$ cat config.mk
export PLATFORM = ihp-sg13g2
export DESIGN_NAME = act_mem_arb
export DESIGN_NICKNAME = d
export VERILOG_FILES = /design/src/rtl/act_mem_arb.sv
export SDC_FILE = /design/constraint.sdc
export NUM_CORES = 1
export LEC_CHECK = 0
export ABC_AREA = 1
export BUFFER_PORTS_ARGS = -buffer_cell sg13g2_buf_2
export CAP_MARGIN = 20
export CORE_MARGIN = 20
export CORE_UTILIZATION = 35
export DETAILED_ROUTE_END_ITERATION = 7
export SLEW_MARGIN = 20
export SYNTH_ARGS = -nofsm -noshare
export SYNTH_HDL_FRONTEND = slang
export SYNTH_SLANG_ARGS = --single-unit
$ cat constraint.sdc
create_clock -name clk -period 2.3 [get_ports clk]
set_clock_uncertainty 0.2 [all_clocks]
set_input_delay 0.23 -clock clk [delete_from_list [all_inputs] [get_ports clk]]
set_output_delay 0.23 -clock clk [all_outputs]
set_load 0.02 [all_outputs]
$ cat src/rtl/act_mem_arb.sv
// Write-side arbiter for the two activation banks: host loads ECG words in IDLE,
// pooling owns the write port in RUN, and the first host write after DONE reopens loading.
module act_mem_arb #(
  parameter int unsigned ACTMEMADRWID = 11,
  parameter int unsigned BRAMADRWID   = 15,
  parameter int unsigned LOADWORDS    = 640
) (
  input  logic                    clk,
  input  logic                    rst_n,
  input  logic [BRAMADRWID-1:0]   bram_addr_a,
  input  logic [31:0]             bram_wrdata_a,
  input  logic                    bram_en_a,
  input  logic                    bram_we_a,
  input  logic                    pwr0ena,
  input  logic                    pwr1ena,
  input  logic [ACTMEMADRWID-1:0] pwr0addr,
  input  logic [ACTMEMADRWID-1:0] pwr1addr,
  input  logic [31:0]             pwrdata,
  input  logic                    infer_done,
  output logic                    wactmem0ena,
  output logic                    wactmem1ena,
  output logic                    wactmem0wea,
  output logic                    wactmem1wea,
  output logic [ACTMEMADRWID-1:0] wactmem0addr,
  output logic [ACTMEMADRWID-1:0] wactmem1addr,
  output logic [31:0]             wactmemdata,
  output logic                    ecg_rd_done,
  output logic [1:0]              state,
  output logic [11:0]             load_cnt,
  output logic                    host_drop
);

  typedef enum logic [1:0] {
    S_IDLE = 2'b00,
    S_RUN  = 2'b01,
    S_DONE = 2'b10
  } state_t;

  localparam logic [11:0] LOAD_TARGET = 12'(LOADWORDS);
  localparam logic [11:0] CNT_MAX     = '1;

  state_t state_q, state_d;
  logic [11:0] cnt_q, cnt_d, cnt_inc;
  logic        drop_q, drop_d;
  logic        start_d;
  logic        host_wr, in_range, host_bank;
  logic        host_ok, pool_ok;
  logic        ena0_d, ena1_d;
  logic [ACTMEMADRWID-1:0] local_addr;
  logic        unused_low_bits;

  assign host_wr    = bram_en_a & bram_we_a;
  assign in_range   = ~bram_addr_a[BRAMADRWID-1];
  assign host_bank  = bram_addr_a[ACTMEMADRWID+2];
  assign local_addr = bram_addr_a[ACTMEMADRWID+1:2];
  assign cnt_inc    = (cnt_q == CNT_MAX) ? cnt_q : cnt_q + 12'd1;
  assign unused_low_bits = ^bram_addr_a[1:0];

  always_ff @(posedge clk or negedge rst_n) begin
    if (!rst_n) begin
      state_q <= S_IDLE;
      cnt_q   <= '0;
      drop_q  <= 1'b0;
    end else begin
      state_q <= state_d;
      cnt_q   <= cnt_d;
      drop_q  <= drop_d;
    end
  end

  always_comb begin
    state_d = state_q;
    cnt_d   = cnt_q;
    drop_d  = drop_q;
    start_d = 1'b0;
    host_ok = 1'b0;
    pool_ok = 1'b0;
    unique case (state_q)
      S_IDLE: begin
        if (host_wr) begin
          if (in_range) begin
            host_ok = 1'b1;
            cnt_d   = cnt_inc;
            if (cnt_inc == LOAD_TARGET) begin
              start_d = 1'b1;
              state_d = S_RUN;
            end
          end else begin
            drop_d = 1'b1;
          end
        end
      end
      S_RUN: begin
        pool_ok = 1'b1;
        if (host_wr) drop_d = 1'b1;
        if (infer_done) state_d = S_DONE;
      end
      S_DONE: begin
        // The reopening write is itself the first word of the next load.
        if (host_wr) begin
          if (in_range) begin
            host_ok = 1'b1;
            cnt_d   = 12'd1;
            drop_d  = 1'b0;
            state_d = S_IDLE;
          end else begin
            drop_d = 1'b1;
          end
        end
      end
      default: state_d = S_IDLE;
    endcase
  end

  assign ena0_d = (host_ok & ~host_bank) | (pool_ok & pwr0ena);
  assign ena1_d = (host_ok &  host_bank) | (pool_ok & pwr1ena);

  always_ff @(posedge clk or negedge rst_n) begin
    if (!rst_n) begin
      wactmem0ena  <= 1'b0;
      wactmem1ena  <= 1'b0;
      wactmem0wea  <= 1'b0;
      wactmem1wea  <= 1'b0;
      wactmem0addr <= '0;
      wactmem1addr <= '0;
      wactmemdata  <= '0;
      ecg_rd_done  <= 1'b0;
    end else begin
      wactmem0ena <= ena0_d;
      wactmem1ena <= ena1_d;
      wactmem0wea <= ena0_d;
      wactmem1wea <= ena1_d;
      ecg_rd_done <= start_d;
      if (ena0_d) wactmem0addr <= host_ok ? local_addr : pwr0addr;
      if (ena1_d) wactmem1addr <= host_ok ? local_addr : pwr1addr;
      if (ena0_d | ena1_d) wactmemdata <= host_ok ? bram_wrdata_a : pwrdata;
    end
  end

  assign state     = state_q;
  assign load_cnt  = cnt_q;
  assign host_drop = drop_q;

endmodule

$ cat ihp-sg13g2_excerpts/config.mk
# From ihp-sg13g2/config.mk (excerpt)
# A value set with ?= is a default, which the design's own settings replace.
export DONT_USE_CELLS += \
sg13g2_lgcp_1 \
sg13g2_sighold \
sg13g2_slgcp_1 \
sg13g2_dfrbp_2
export IO_PLACER_V ?= Metal2
export IO_PLACER_H ?= Metal3
export MIN_ROUTING_LAYER    ?= Metal2
export MAX_ROUTING_LAYER    ?= Metal5
$ cat ihp-sg13g2_excerpts/tech.lef
# From ihp-sg13g2/lef/sg13g2_tech.lef (excerpt)
LAYER Metal2
  TYPE ROUTING ;
  DIRECTION VERTICAL ;
  PITCH 0.48 ;
  WIDTH 0.20 ;
END Metal2
LAYER Metal3
  TYPE ROUTING ;
  DIRECTION HORIZONTAL ;
  PITCH 0.42 ;
  WIDTH 0.20 ;
END Metal3
LAYER Metal4
  TYPE ROUTING ;
  DIRECTION VERTICAL ;
  PITCH 0.48 ;
  WIDTH 0.20 ;
END Metal4
LAYER Metal5
  TYPE ROUTING ;
  DIRECTION HORIZONTAL ;
  PITCH 0.42 ;
  WIDTH 0.20 ;
END Metal5
# From ihp-sg13g2/lef/sg13g2_stdcell.lef (excerpt)
SITE CoreSite
  CLASS CORE ;
  SIZE 0.48 BY 3.78 ;
END CoreSite
$ cat ihp-sg13g2_excerpts/setRC.tcl
# From ihp-sg13g2/setRC.tcl (excerpt)
# kohm/um and pF/um, for estimates until the routed wires are extracted.
set_layer_rc -layer Metal2 -resistance 2.53519E-03 -capacitance 1.69121E-04
set_layer_rc -layer Metal3 -resistance 1.54329E-03 -capacitance 1.82832E-04
set_layer_rc -layer Metal4 -resistance 6.31424E-04 -capacitance 1.66454E-04
set_layer_rc -layer Metal5 -resistance 6.84051E-04 -capacitance 8.57431E-05
set_wire_rc -signal -resistance 2.07259E-03 -capacitance 1.73072E-04
set_wire_rc -clock -resistance 2.48603E-03 -capacitance 1.44812E-04
$ cat ihp-sg13g2_excerpts/cells.lib
/* An excerpt, not the whole library; the values are those that the flow read. Cells: for some kinds
   of gate, the type with the most total area after synthesis of run 1. Some cells of the worst
   setup path after layout of run 1 are included. Delay tables are given for some arcs of that path,
   cut to the rows and columns near its slews and loads. Of an arc's conditions, only those that set
   its delay on the path are kept. The other tables are samples, cut to their first index points.
   Everything else is left out. */
/* ihp-sg13g2/lib/sg13g2_stdcell_typ_1p20V_25C.lib */
library (sg13g2_stdcell_typ_1p20V_25C) {
  delay_model : table_lookup;
  capacitive_load_unit (1,pf);
  leakage_power_unit : "1pW";
  time_unit : "1ns";
  voltage_unit : "1V";
  nom_temperature : 25;
  nom_voltage : 1.2;
  operating_conditions (sg13g2_stdcell_typ_1p20V_25C) {
    process : 1;
    temperature : 25;
    voltage : 1.2;
  }
  power_lut_template (POWER_7x7ds1) {
    variable_1 : input_transition_time;
    variable_2 : total_output_net_capacitance;
  }
  lu_table_template (TIMING_DELAY_7x7ds1) {
    variable_1 : input_net_transition;
    variable_2 : total_output_net_capacitance;
  }
  power_lut_template (passive_POWER_7x1ds1) {
    variable_1 : input_transition_time;
  }
  cell (sg13g2_a21oi_1) {
    area : 9.072;
    cell_leakage_power : 114.477;
    pin (Y) {
      direction : "output";
      function : "!((A1*A2)+B1)";
      max_capacitance : 0.3;
      timing () {
        related_pin : "A2";
        timing_sense : negative_unate;
        timing_type : combinational;
        cell_fall (TIMING_DELAY_7x7ds1) {
          index_1 ("0.0186, 0.0966, 0.174");
          index_2 ("0.001, 0.0234");
          values ( \
            "0.0437264, 0.138243", \
            "0.0725252, 0.175583", \
            "0.0914559, 0.207923" \
          );
        }
      }
    }
    pin (A1) {
      direction : "input";
      capacitance : 0.00301392;
      rise_capacitance : 0.00298592;
      fall_capacitance : 0.00304192;
    }
    pin (A2) {
      direction : "input";
      capacitance : 0.00304949;
      rise_capacitance : 0.00309582;
      fall_capacitance : 0.00300316;
    }
    pin (B1) {
      direction : "input";
      capacitance : 0.00287829;
      rise_capacitance : 0.0029488;
      fall_capacitance : 0.00280779;
    }
  }
  cell (sg13g2_and3_1) {
    area : 12.7008;
    pin (X) {
      direction : "output";
      function : "(A*B*C)";
      max_capacitance : 0.3;
      timing () {
        related_pin : "B";
        timing_sense : positive_unate;
        timing_type : combinational;
        cell_fall (TIMING_DELAY_7x7ds1) {
          index_1 ("0.0186, 0.0966, 0.174");
          index_2 ("0.001, 0.0234, 0.039");
          values ( \
            "0.0656577, 0.1233, 0.158554", \
            "0.102498, 0.161188, 0.196473", \
            "0.126763, 0.187159, 0.222501" \
          );
        }
      }
    }
    pin (A) {
      direction : "input";
      capacitance : 0.00253572;
      rise_capacitance : 0.0025286;
      fall_capacitance : 0.00254283;
    }
    pin (B) {
      direction : "input";
      capacitance : 0.00251441;
      rise_capacitance : 0.00255653;
      fall_capacitance : 0.00247229;
    }
    pin (C) {
      direction : "input";
      capacitance : 0.00252248;
      rise_capacitance : 0.00257661;
      fall_capacitance : 0.00246835;
    }
  }
  cell (sg13g2_buf_1) {
    area : 7.2576;
    pin (X) {
      direction : "output";
      function : "A";
      max_capacitance : 0.3;
      timing () {
        related_pin : "A";
        timing_sense : positive_unate;
        timing_type : combinational;
        cell_rise (TIMING_DELAY_7x7ds1) {
          index_1 ("0.0966, 0.174");
          index_2 ("0.0234, 0.039, 0.0648");
          values ( \
            "0.149228, 0.192875, 0.26469", \
            "0.170779, 0.214343, 0.286279" \
          );
        }
      }
    }
    pin (A) {
      direction : "input";
      capacitance : 0.00226339;
      rise_capacitance : 0.00229273;
      fall_capacitance : 0.00223405;
    }
  }
  cell (sg13g2_buf_2) {
    area : 9.072;
    pin (X) {
      direction : "output";
      function : "A";
      max_capacitance : 0.6;
      timing () {
        related_pin : "A";
        timing_sense : positive_unate;
        timing_type : combinational;
        cell_rise (TIMING_DELAY_7x7ds1) {
          index_1 ("0.0966, 0.174");
          index_2 ("0.001, 0.0468");
          values ( \
            "0.0935084, 0.164723", \
            "0.117733, 0.190429" \
          );
        }
        cell_fall (TIMING_DELAY_7x7ds1) {
          index_1 ("0.0186, 0.0966");
          index_2 ("0.001, 0.0468, 0.078");
          values ( \
            "0.0610477, 0.122568, 0.157706", \
            "0.0973287, 0.160149, 0.195372" \
          );
        }
      }
    }
    pin (A) {
      direction : "input";
      capacitance : 0.00261926;
      rise_capacitance : 0.002663;
      fall_capacitance : 0.00257552;
    }
  }
  cell (sg13g2_dfrbpq_1) {
    area : 48.9888;
    cell_leakage_power : 510.516;
    pin (Q) {
      direction : "output";
      function : "IQ";
      max_capacitance : 0.3;
    }
    pin (CLK) {
      direction : "input";
      capacitance : 0.00276968;
      rise_capacitance : 0.00296935;
      fall_capacitance : 0.00253673;
      internal_power () {
        rise_power (passive_POWER_7x1ds1) {
          index_1 ("0.0186, 0.0966");
          values ( \
            "0.0110468, 0.0106605" \
          );
        }
      }
    }
    pin (D) {
      direction : "input";
      capacitance : 0.00141962;
      rise_capacitance : 0.00140953;
      fall_capacitance : 0.00142972;
    }
    pin (RESET_B) {
      direction : "input";
      capacitance : 0.00508666;
      rise_capacitance : 0.00509659;
      fall_capacitance : 0.00507838;
    }
    ff (IQ,IQN) {
      clear : "RESET_B'";
      clocked_on : "CLK";
      next_state : "D";
    }
  }
  cell (sg13g2_nand2_1) {
    area : 7.2576;
    cell_leakage_power : 81.2456;
    pin (Y) {
      direction : "output";
      function : "!(A*B)";
      max_capacitance : 0.3;
      internal_power () {
        related_pin : "B";
        rise_power (POWER_7x7ds1) {
          index_1 ("0.0186, 0.0966, 0.174");
          index_2 ("0.001, 0.0234");
          values ( \
            "0.00191815, 0.00206323", \
            "0.00176814, 0.00192937", \
            "0.00188254, 0.00186873" \
          );
        }
      }
    }
    pin (A) {
      direction : "input";
      capacitance : 0.00288593;
      rise_capacitance : 0.00292764;
      fall_capacitance : 0.00284422;
    }
    pin (B) {
      direction : "input";
      capacitance : 0.00297812;
      rise_capacitance : 0.00309603;
      fall_capacitance : 0.0028602;
    }
  }
  cell (sg13g2_nand2b_1) {
    area : 9.072;
    pin (Y) {
      direction : "output";
      function : "!(!A_N*B)";
      max_capacitance : 0.3;
      timing () {
        related_pin : "B";
        timing_sense : negative_unate;
        timing_type : combinational;
        cell_fall (TIMING_DELAY_7x7ds1) {
          index_1 ("0.0186, 0.0966, 0.174");
          index_2 ("0.001, 0.0234, 0.039");
          values ( \
            "0.0378554, 0.132506, 0.196462", \
            "0.0611691, 0.167966, 0.232847", \
            "0.0754259, 0.198831, 0.266945" \
          );
        }
      }
    }
    pin (A_N) {
      direction : "input";
      capacitance : 0.00224218;
      rise_capacitance : 0.0022721;
      fall_capacitance : 0.00221226;
    }
    pin (B) {
      direction : "input";
      capacitance : 0.00302537;
      rise_capacitance : 0.00314371;
      fall_capacitance : 0.00290704;
    }
  }
  cell (sg13g2_nor2_1) {
    area : 7.2576;
    cell_leakage_power : 82.9235;
    pin (Y) {
      direction : "output";
      function : "!(A+B)";
      max_capacitance : 0.3;
    }
    pin (A) {
      direction : "input";
      capacitance : 0.00304068;
      rise_capacitance : 0.00301218;
      fall_capacitance : 0.00306918;
    }
    pin (B) {
      direction : "input";
      capacitance : 0.00291906;
      rise_capacitance : 0.00299277;
      fall_capacitance : 0.00284534;
    }
  }
  cell (sg13g2_o21ai_1) {
    area : 9.072;
    cell_leakage_power : 126.64;
    pin (Y) {
      direction : "output";
      function : "!((A1+A2)*B1)";
      max_capacitance : 0.3;
      timing () {
        related_pin : "B1";
        timing_sense : negative_unate;
        timing_type : combinational;
        when : "(!A1 * A2)";
        cell_rise (TIMING_DELAY_7x7ds1) {
          index_1 ("0.0186, 0.0966");
          index_2 ("0.001, 0.0234, 0.039");
          values ( \
            "0.0262113, 0.103863, 0.156151", \
            "0.049992, 0.147256, 0.200681" \
          );
        }
      }
    }
    pin (A1) {
      direction : "input";
      capacitance : 0.00337155;
      rise_capacitance : 0.00346418;
      fall_capacitance : 0.00327892;
    }
    pin (A2) {
      direction : "input";
      capacitance : 0.0033406;
      rise_capacitance : 0.00352754;
      fall_capacitance : 0.00315366;
    }
    pin (B1) {
      direction : "input";
      capacitance : 0.00320963;
      rise_capacitance : 0.00329962;
      fall_capacitance : 0.00311964;
    }
  }
}
## Use of the excerpt's cells after synthesis of run 1

Instances and area:

| cell type | number | area (sq um) |
|---|---|---|
| dfrbpq_1 | 72 | 3527.2 |
| nand2_1 | 80 | 580.6 |
| a21oi_1 | 55 | 499.0 |
| nand2b_1 | 38 | 344.7 |
| o21ai_1 | 36 | 326.6 |
| nor2_1 | 37 | 268.5 |
| buf_1 | 19 | 137.9 |
| buf_2 | 8 | 72.6 |
| and3_1 | 1 | 12.7 |
| other types (12) | 60 | 647.6 |
| total | 406 | 6417.3 |

## Worst setup path after layout of run 1, arc by arc

With extracted wires. A load is pins plus wire; the timer also models wire resistance, so a delay can differ from the table's value at that load.

- Path type: input to register
- Input arrival: 0.2300 ns

Arcs:

| cell type | arc | edges | input wire delay (ns) | input transition (ns) | output load (pF) | arc delay (ns) | output arrival (ns) |
|---|---|---|---|---|---|---|---|
| dlygate4sd3_1 | A->X | fall->fall | 0.0000 | 0.0001 | 0.0062 | 0.3670 | 0.5970 |
| buf_2 | A->X | fall->fall | 0.0001 | 0.0458 | 0.0073 | 0.0821 | 0.6792 |
| and3_1 | B->X | fall->fall | 0.0001 | 0.0251 | 0.0116 | 0.0959 | 0.7753 |
| nand2_1 | A->Y | fall->rise | 0.0001 | 0.0465 | 0.0250 | 0.1066 | 0.8819 |
| buf_2 | A->X | rise->rise | 0.0004 | 0.1136 | 0.0458 | 0.1672 | 1.0495 |
| buf_1 | A->X | rise->rise | 0.0025 | 0.1027 | 0.0341 | 0.1805 | 1.2325 |
| buf_1 | A->X | rise->rise | 0.0006 | 0.1447 | 0.0323 | 0.1875 | 1.4206 |
| buf_2 | A->X | rise->rise | 0.0002 | 0.1378 | 0.0330 | 0.1565 | 1.5773 |
| nand2b_1 | B->Y | rise->fall | 0.0003 | 0.0784 | 0.0055 | 0.0766 | 1.6542 |
| o21ai_1 | B1->Y | fall->rise | 0.0000 | 0.0499 | 0.0039 | 0.0467 | 1.7010 |
| dlygate4sd3_1 | A->X | rise->rise | 0.0000 | 0.0788 | 0.0058 | 0.3931 | 2.0941 |
| a21oi_1 | A2->Y | rise->fall | 0.0001 | 0.0443 | 0.0028 | 0.0610 | 2.1552 |

- Arrival: 2.1552 ns
- Data required time: 2.3034 ns
- Path slack: 0.1482 ns

==> results of run 1 <==
## power by group through the flow
stage | sequential (W) | clock (W) | combinational (W)
after floorplan | 0.00216 | 0 | 0.000190
after global placement | 0.00204 | 0 | 0.000619
after detailed placement | 0.00205 | 0 | 0.000627
after CTS | 0.00203 | 0.000911 | 0.000741
after global routing | 0.00205 | 0.000962 | 0.000802
final | 0.00203 | 0.000884 | 0.000739
## final timing paths
check                           startpoint              end  slack, ns  depth (start not counted)
min in group asynchronous            rst_n  wactmem1addr[7]       0.28                          2
worst min register to register   host_drop        host_drop       0.09                          2
worst max register to register    state[0]   wactmemdata[5]       0.31                         10
worst min-delay path             bram_we_a     load_cnt[11]       0.07                          4
max in group asynchronous            rst_n  wactmemdata[11]       1.04                          4
worst max-delay path             bram_en_a   wactmemdata[5]       0.15                         12
## flip-flops by register name, indices dropped and copies added (netlist names)
| name | count |
|---|---|
| ecg_rd_done | 1 |
| host_drop | 1 |
| load_cnt | 12 |
| state | 2 |
| wactmem0addr | 11 |
| wactmem0wea | 1 |
| wactmem1addr | 11 |
| wactmem1wea | 1 |
| wactmemdata | 32 |
## cells in the final DEF, fill, tap and decap left out, drive strengths merged
master	netlist	routed
nand4	3	3
and2	1	1
and3	1	1
dlygate4sd3	0	112
inv	15	23
nor4	1	1
dfrbpq	72	72
nor2	37	37
nand3	1	1
nand2	83	83
o21ai	36	36
a21oi	55	55
a22oi	5	5
nand2b	38	38
xnor2	6	6
buf	28	244
nor3	2	2
a21o	22	22
## kinds of logic (layout without fill, tap and decap cells)
kind of cell              Yosys count  after routing  synth area share (%)
AOI/OAI and AO/OA                 118            118                  18.1
and+or+nand+nor                   167            167                  20.8
DFF                                72             72                  55.0
buffers and inverters              43            379                  4.83
xor gates and xnor gates            6              6                  1.36
## routing by layer
layer | track usage [%] | vias to the layer above | part of all wire, %
Metal4 | 0 | 0 | 3.8
Metal2 | 22.2 | 1802 | 56
Metal5 | 0 | - | 0
Metal3 | 11.3 | 102 | 40
Metal1 | - | 2061 | -
## repair_timing
action / in CTS / in global routing
resized for setup: 0 / 2
hold buffers: 112 / 0
endpoints found under the hold margin: 58 / 0
setup endpoints to repair: 0 / 4
## worst max-delay path: cells and delay by family
family	cells	cell delay (ns)
buf+inv	7	1.54
compound gates	2	0.11
simple gates	3	0.29
## metrics by stage
step	instance area [um^2]	total power, W	hold slack, ns	std cells	util [%]
2_1_floorplan	6420	0.00235	0.127	406	-
3_3_place_gp	8170	0.00266	0.0895	605	45.8
3_5_place_dp	8170	0.00268	0.0856	605	45.8
4_1_cts	10400	0.00369	0.0705	742	58.5
5_1_grt	10400	0.00382	0.0333	742	58.5
6_report	10400	0.00365	0.0716	742	58.5
## final cells by class
| cell class | instances | area [um^2] | area share (%) |
|---|---|---|---|
| Clock buffer | 17 | 392 | 3.76 |
| Timing Repair Buffer | 339 | 3810 | 36.5 |
| Clock inverter | 8 | 43.5 | 0.417 |
| Multi-Input combinational cell | 291 | 2580 | 24.7 |
| Sequential cell | 72 | 3530 | 33.8 |
| Inverter | 15 | 85.3 | 0.817 |
==> flow_metrics.tcl, run 1 <==
set metrics [dict create \
    tightest_slew_ns 0.248 \
    slew_headroom_pct 90.1 \
    yosysWarnings 1 \
    numCtsBuffers 17 \
    grt_pass1_wl_um 27700 \
    critical_path_class "input port to register" \
    synth_most_common_cell "nand2_1" \
    synthToLayoutAreaGrowth_pct 62.6 \
    setup_violations 0 \
    drv_fanout 1 \
    power_frac_comb_pct 20.2 \
    core-area_mm2 0.0178 \
    num_antenna_cells 0 \
    layout_min_cycle_time_ns 2.15 \
    syn_area_mm2 0.00642 \
    viasPerCell 5.34 \
    drc 0 \
    swShare_pct 21.8 \
    port_buffers 179 \
    dr_wl_metal4_um 696 \
    worstSkewPairLatency_ns 0.34 \
    slew_viol_final 0 \
    switchingPower_w 0.000797 \
    grt_max_degree 17 \
    routabilityCongestion 0.581 \
    die_area_mm2 0.0308 \
    worst_slack_ns 0.148 \
    drt-metal2-wl_um 10500 \
    fillers 925 \
    cellPowerDensity_mw_per_mm2 350 \
    synthTopCellsByCount "80 x nand2_1, 72 x dfrbpq_1, 55 x a21oi_1" \
    fmaxAchievable_mhz 465 \
    antenna_found_initial 0 \
    htreeDepth 4 \
    dp_hpwl_um 13500 \
    synth.avg_cell_area_um2 15.8 \
    crit_path_end_kind "register" \
    ys_top_cells_by_area "dfrbpq_1 55%, nand2_1 9.0%, a21oi_1 7.8%" \
    cp_cell_sequence "dlygate4sd3_1 > buf_2 > and3_1 > nand2_1 > buf_2 > buf_1 > buf_1 > buf_2 > nand2b_1 > o21ai_1 > dlygate4sd3_1 > a21oi_1" \
    critical_path.max_stage_delay_ns 0.39 \
    cp.arrival_ns 2.16 \
    cts_tree "built" \
    synth_top_area_share_pct 55.0 \
    p_int_w 0.00286 \
    leakagePower_nw 560 \
    worst_path_most_repeated_cell "buf_2" \
    dpl_worst_slack_ns 0.317 \
    ir_worst_vdd_mv 6.19 \
    hold_viol 0 \
    drt_iter0_drc 166 \
    clockRootBuffer "buf_4" \
    routed-wl-metal3_um 7400 \
    dr.pass1.iters 4 \
    grt_pass1_vias 3950 \
    start_kind "input port" \
    period_share_pct 93.6 \
    crit_slowest_cell "dlygate4sd3_1" \
    die_w_um 175 \
    vias 3965 \
    nWellTaps 0 \
    rsz0062_at_grt "no" \
    violations "max-fanout violations" \
    cts.path.max_buffers 2 \
    antenna_left 0 \
    cp.required_ns 2.30 \
    floorplan.die.height_um 175 \
    seq_area_frac_synth_pct 55.0 \
    synth_cell_types 21 \
    top_level_ports 182 \
    syn_nets 514 \
    netlist_instances 406 \
    maxCapViolCount 0 \
    pwr-share-clk_pct 24.2 \
    status "complete, but fails checks" \
    cp_max_fo 8 \
    seqPwrFrac_pct 55.6 \
    ys.flop_type "dfrbpq_1" \
    nets 844 \
    path_clk_slew_ns 0.03 \
    routedWlPerCell_um 25.0 \
    postCtsSetupRepairBufs 0 \
    rows 35 \
    initial_core_util_pct 36.0 \
    hold_class "input port to register" \
    grt_use_total_pct 8.03 \
    clock_sinks 72 \
    finalSetupTns_ns 0 \
    ys_seq_elements 72 \
    final_layout_size_suffix_gt1_share_pct 27.8 \
    grt-ovfl-total 0 \
    drt-total-wl_um 18600 \
    yosysTopAreaCell "dfrbpq_1" \
]
Power figures use the tool's default switching activity.
==> run 2, diff against run 1 <==
--- a/config.mk
+++ b/config.mk
@@ -9,8 +9,9 @@
 export BUFFER_PORTS_ARGS = -buffer_cell sg13g2_buf_2
 export CAP_MARGIN = 20
 export CORE_MARGIN = 20
-export CORE_UTILIZATION = 35
+export CORE_UTILIZATION = 45
 export DETAILED_ROUTE_END_ITERATION = 7
+export PLACE_DENSITY = 0.77
 export SLEW_MARGIN = 20
 export SYNTH_ARGS = -nofsm -noshare
 export SYNTH_HDL_FRONTEND = slang
==> run 2 against run 1 <==
Net effect:
- the run still ends with max-fanout violations unresolved
- sequential share of layout area about the same
- cell area is essentially flat
- non-clock buffer count stayed put
- worst setup slack worse by 0.052 ns
- sequential power barely moved
- flip-flop and latch count unchanged
- clock power is 0.5% lower
- critical path type unchanged
- highest routed layer unchanged
==> flow_metrics.tcl, run 2 (synthesis gave the netlist of run 1 again) <==
set metrics [dict create \
    status "complete, but fails checks" \
    violations "max-fanout violations" \
    cp-endpoint "wactmemdata[11]" \
    power_w 0.00369 \
    reg2reg_to "wactmemdata[11]" \
    pwr-share-clk_pct 23.9 \
    hold_class "input port to register" \
    drt_iter0_drc 303 \
    finalSetupTns_ns 0 \
    design_area_mm2 0.0104 \
    layout_common_cells "185 x buf_2, 111 x dlygate4sd3_1, 80 x nand2_1" \
    dp_hpwl_um 13500 \
    rsz0062_at_grt "no" \
    crit_buf_inv 8 \
    num_antenna_cells 0 \
    final_common_cell "buf_2" \
    startpoint "bram_en_a" \
    largest_reg_flops 32 \
    final_util_pct 77.3 \
    crit_path_end_kind "register" \
    ff2ff_path_depth 11 \
    postCtsSetupRepairBufs 0 \
    period_share_pct 95.8 \
    cp_cell_sequence "dlygate4sd3_1 > buf_2 > and3_1 > nand2_1 > buf_2 > buf_2 > buf_2 > buf_2 > buf_1 > nand2b_1 > o21ai_1 > dlygate4sd3_1 > a21oi_1" \
    path_depth 13 \
    drc 0 \
    holdWs_ns 0.0180 \
    start_kind "input port" \
    layout_min_cycle_time_ns 2.20 \
    die_area_mm2 0.0254 \
    die_w_um 159 \
    routabilityCongestion 0.642 \
    min_path_cells 3 \
    grt-ovfl-total 0 \
    worst_path_most_repeated_cell "buf_2" \
    grt_max_degree 17 \
    maxCapViolCount 0 \
    cp.required_ns 2.30 \
    drt-total-wl_um 20900 \
    switchingPower_w 0.000834 \
    dr.pass1.iters 4 \
    slew_viol_final 0 \
    critical_path_class "input port to register" \
    initial_core_util_pct 47.5 \
    viasPerCell 5.67 \
    cp_max_fo 8 \
    routedWlPerCell_um 28.1 \
    cts_tree "built" \
    htreeDepth 4 \
    grt_use_total_pct 11.1 \
    nets 844 \
    clock_sinks 72 \
    ir_worst_vdd_mv 9.92 \
    leakagePower_nw 306 \
    antenna_left 0 \
    swShare_pct 22.6 \
    vias 4210 \
    nWellTaps 0 \
    top_register "wactmemdata" \
    grt_pass1_wl_um 31600 \
    cp_top_family "buffers and inverters" \
    timing.rr.start "state[0]" \
    drv_fanout 1 \
    cts.path.max_buffers 2 \
    numCtsBuffers 17 \
    crit_slowest_cell "dlygate4sd3_1" \
    power_frac_comb_pct 20.9 \
    slew_headroom_pct 87.8 \
    p_int_w 0.00286 \
    place_area_mm2 0.00817 \
    floorplan.die.height_um 159 \
    top_level_ports 182 \
    cellPowerDensity_mw_per_mm2 354 \
    rows 30 \
    port_buffers 179 \
    antenna_found_initial 0 \
    critical_path.max_stage_delay_ns 0.40 \
    synthToLayoutAreaGrowth_pct 62.5 \
    core-area_mm2 0.0135 \
    grt_pass1_vias 4241 \
    tightest_slew_ns 0.306 \
    seqPwrFrac_pct 55.3 \
    setup_violations 0 \
    worstSkewPairLatency_ns 0.33 \
    path_clk_slew_ns 0.03 \
    hold_viol 0 \
    clockRootBuffer "buf_4" \
    fmaxAchievable_mhz 454 \
    final_layout_size_suffix_gt1_share_pct 28.2 \
    cp.arrival_ns 2.21 \
    r2r_slack_ns 0.27 \
]
[run 2: tightest hold or removal path: stages]
cell and delay [ns]:
buf_2 0.06, o21ai_1 0.09, a21oi_1 0.10
[run 2: power by group through the flow]
stage                     Sequential (W)  Combinational [W]  Clock [W]
after floorplan                  0.00216           0.000190          0
after global placement           0.00204           0.000619          0
after detailed placement         0.00205           0.000631          0
after CTS                        0.00203           0.000744   0.000891
after global routing             0.00205           0.000821   0.000940
final                            0.00204           0.000770   0.000880
[run 2: worst min-delay path by stage]
| stage | to | startpoint | slack, ns |
|---|---|---|---|
| after CTS | wactmemdata[29] | bram_wrdata_a[29] | 0.003 |
| after global placement | wactmemdata[29] | wactmemdata[29] | 0.09 |
| final | wactmemdata[29] | bram_wrdata_a[29] | 0.02 |
| after floorplan | ecg_rd_done | rst_n | 0.13 |
| after detailed placement | host_drop | host_drop | 0.09 |
| after global routing | wactmemdata[29] | bram_wrdata_a[29] | 0.007 |
[run 2: cell type report]
class	instances	area [um^2]
Inverter	15	85.3
Fill cell	499	3070
Multi-Input combinational cell	291	2580
Sequential cell	72	3530
Timing Repair Buffer	339	3800
Clock buffer	17	392
Clock inverter	8	43.5
[run 2: per-layer routing]
layer / vias to the layer above / global-route usage, % / part of all wire, % / wire length, um
Metal5: - / 0 / 0 / 0
Metal1: 2067 / - / - / -
Metal3: 174 / 15.9 / 41 / 8640
Metal2: 1969 / 29.7 / 54 / 11200
Metal4: 0 / 0.445 / 4.8 / 998
[run 2: repair_timing]
action / CTS / global route
setup endpoints to repair: 0 / 16
resized for setup: 0 / 5
hold buffers: 111 / 0
endpoints found under the hold margin: 60 / 0
[run 2: through the flow]
stage | instances | setup slack [ns]
after floorplan | 406 | 0.754
after global placement | 606 | 0.318
after detailed placement | 606 | 0.261
after CTS | 742 | 0.0199
after global routing | 742 | 0.0125
final | 742 | 0.0961
==> run 3, diff against run 2 <==
--- a/config.mk
+++ b/config.mk
@@ -11,7 +11,7 @@
 export CORE_MARGIN = 20
 export CORE_UTILIZATION = 45
 export DETAILED_ROUTE_END_ITERATION = 7
-export PLACE_DENSITY = 0.77
+export PLACE_DENSITY = 0.84
 export SLEW_MARGIN = 20
 export SYNTH_ARGS = -nofsm -noshare
 export SYNTH_HDL_FRONTEND = slang
==> run 3 against run 2 <==
Net effect:
- the flow still finishes with violations (max-fanout violations)
- first-iteration DRC count shrank 4.6%
- critical path depth shrank 1
- combinational power shrank 1%
- sequential power is essentially flat
- clock power grew 0.7%
- worst setup slack lost 0.00093 ns
- cell count shrank 0.27%
- cell area is essentially flat
- core utilization is essentially flat
- critical path type unchanged
- largest cell class unchanged
==> flow_metrics.tcl, run 3 (synthesis gave the netlist of run 1 again) <==
set metrics [dict create \
    ir_worst_vdd_mv 5.62 \
    seqCellArea_mm2 0.00353 \
    cellPowerDensity_mw_per_mm2 353 \
    stdcell_count 740 \
    multi_input_area_mm2 0.00258 \
    nWellTaps 0 \
    drv_fanout 1 \
    final_common_cell "buf_2" \
    dr.pass1.iters 4 \
    nets 842 \
    cp.arrival_ns 2.20 \
    antenna_left 0 \
    hold_viol 0 \
    drt-total-wl_um 21000 \
    synthToLayoutAreaGrowth_pct 62.5 \
    routabilityCongestion 0.610 \
    cts.path.max_buffers 2 \
    grt_use_total_pct 10.8 \
    use_metal2_pct 32.2 \
    top_level_ports 182 \
    top_register "wactmemdata" \
    crit_path_end_kind "register" \
    die_w_um 159 \
    use_metal3_pct 13.3 \
    tightest_slew_ns 0.318 \
    die_area_mm2 0.0254 \
    grt_max_degree 17 \
    path_clk_slew_ns 0.03 \
    status "complete, but fails checks" \
    num_antenna_cells 0 \
    drc 0 \
    metal4_usage_pct 0.214 \
    cp.required_ns 2.29 \
    floorplan.die.height_um 159 \
    rows 30 \
    clockRootBuffer "buf_4" \
    leakagePower_nw 304 \
    routedWlPerCell_um 28.3 \
    numCtsBuffers 17 \
    grt_pass1_wl_um 30600 \
    dp_hpwl_um 13500 \
    antenna_found_initial 0 \
    final_layout_size_suffix_gt1_share_pct 27.7 \
    period_share_pct 95.9 \
    rsz0062_at_grt "no" \
    critical_path_class "input port to register" \
    worstSkewPairLatency_ns 0.33 \
    power_w 0.00368 \
    post-place-cells 602 \
    initial_core_util_pct 47.5 \
    finalSetupTns_ns 0 \
    slew_viol_final 0 \
    cp_max_fo 8 \
    port_buffers 179 \
    drt_iter0_drc 289 \
    layout_min_cycle_time_ns 2.20 \
    core-area_mm2 0.0135 \
    postCtsSetupRepairBufs 0 \
    grt_pass1_vias 4102 \
    hold_class "register to register" \
    viasPerCell 5.74 \
    fmaxAchievable_mhz 454 \
    grt_busiest_layer "Metal2" \
    setup_violations 0 \
    grt-ovfl-total 0 \
    fillers 515 \
    clock_sinks 72 \
    largest_reg_flops 32 \
    violations "max-fanout violations" \
    cts_tree "built" \
    vias 4248 \
    htreeDepth 4 \
    start_kind "input port" \
    layout_common_cells "181 x buf_2, 113 x dlygate4sd3_1, 80 x nand2_1" \
    maxCapViolCount 0 \
    slew_headroom_pct 87.3 \
]
[run 3: where the power goes]
group	internal (W)	switching, W
registers	0.00195	0.0000841
clock network	0.000534	0.000352
logic	0.000371	0.000390
total	0.00286	0.000826
[run 3: cell type report]
cell class	instances	area share, %
timing repair buffer	337	36.4
inverter	15	0.818
clock buffer	17	3.76
sequential	72	33.8
multi-input combinational	291	24.7
clock inverter	8	0.418
[run 3: layer usage]
layer / vias to the layer above / wire length [um]
Metal3: 216 / 7260
Metal2: 1975 / 12300
Metal4: 2 / 1360
Metal1: 2055 / -
Metal5: - / 14
[run 3: worst paths after layout]
check                      startpoint               to  slack, ns  depth (start not counted)
setup / recovery            bram_en_a  wactmemdata[27]        0.1                         12
hold / removal              host_drop        host_drop        0.1                          2
setup reg to reg             state[0]  wactmemdata[27]       0.24                         10
hold reg to reg             host_drop        host_drop        0.1                          2
max in group asynchronous       rst_n      ecg_rd_done       0.96                          5
min in group asynchronous       rst_n  wactmemdata[22]       0.30                          2
[run 3: per-stage QoR]
stage | util (%) | setup slack [ns] | instance area, um^2 | hold WS [ns]
floorplan | - | 0.754 | 6420 | 0.127
global placement | 60.3 | 0.390 | 8140 | 0.0868
detailed placement | 60.3 | 0.328 | 8140 | 0.0922
CTS | 77.2 | 0.144 | 10400 | 0.0909
global route | 77.2 | 0.00584 | 10400 | 0.0994
finish | 77.2 | 0.0952 | 10400 | 0.0982
[run 3: repair_timing]
action                                 in CTS  in global routing
endpoints found under the hold margin      61                  0
setup endpoints to repair                   0                  8
resized for setup                           0                  2
hold buffers                              113                  0
[run 3: worst max-delay path: stages]
cell and delay, ns:
dlygate4sd3_1 0.36, buf_2 0.08, and3_1 0.10, nand2_1 0.06
buf_1 0.18, buf_2 0.18, buf_1 0.19, buf_1 0.19
nand2b_1 0.09, o21ai_1 0.06, dlygate4sd3_1 0.41, a21oi_1 0.08
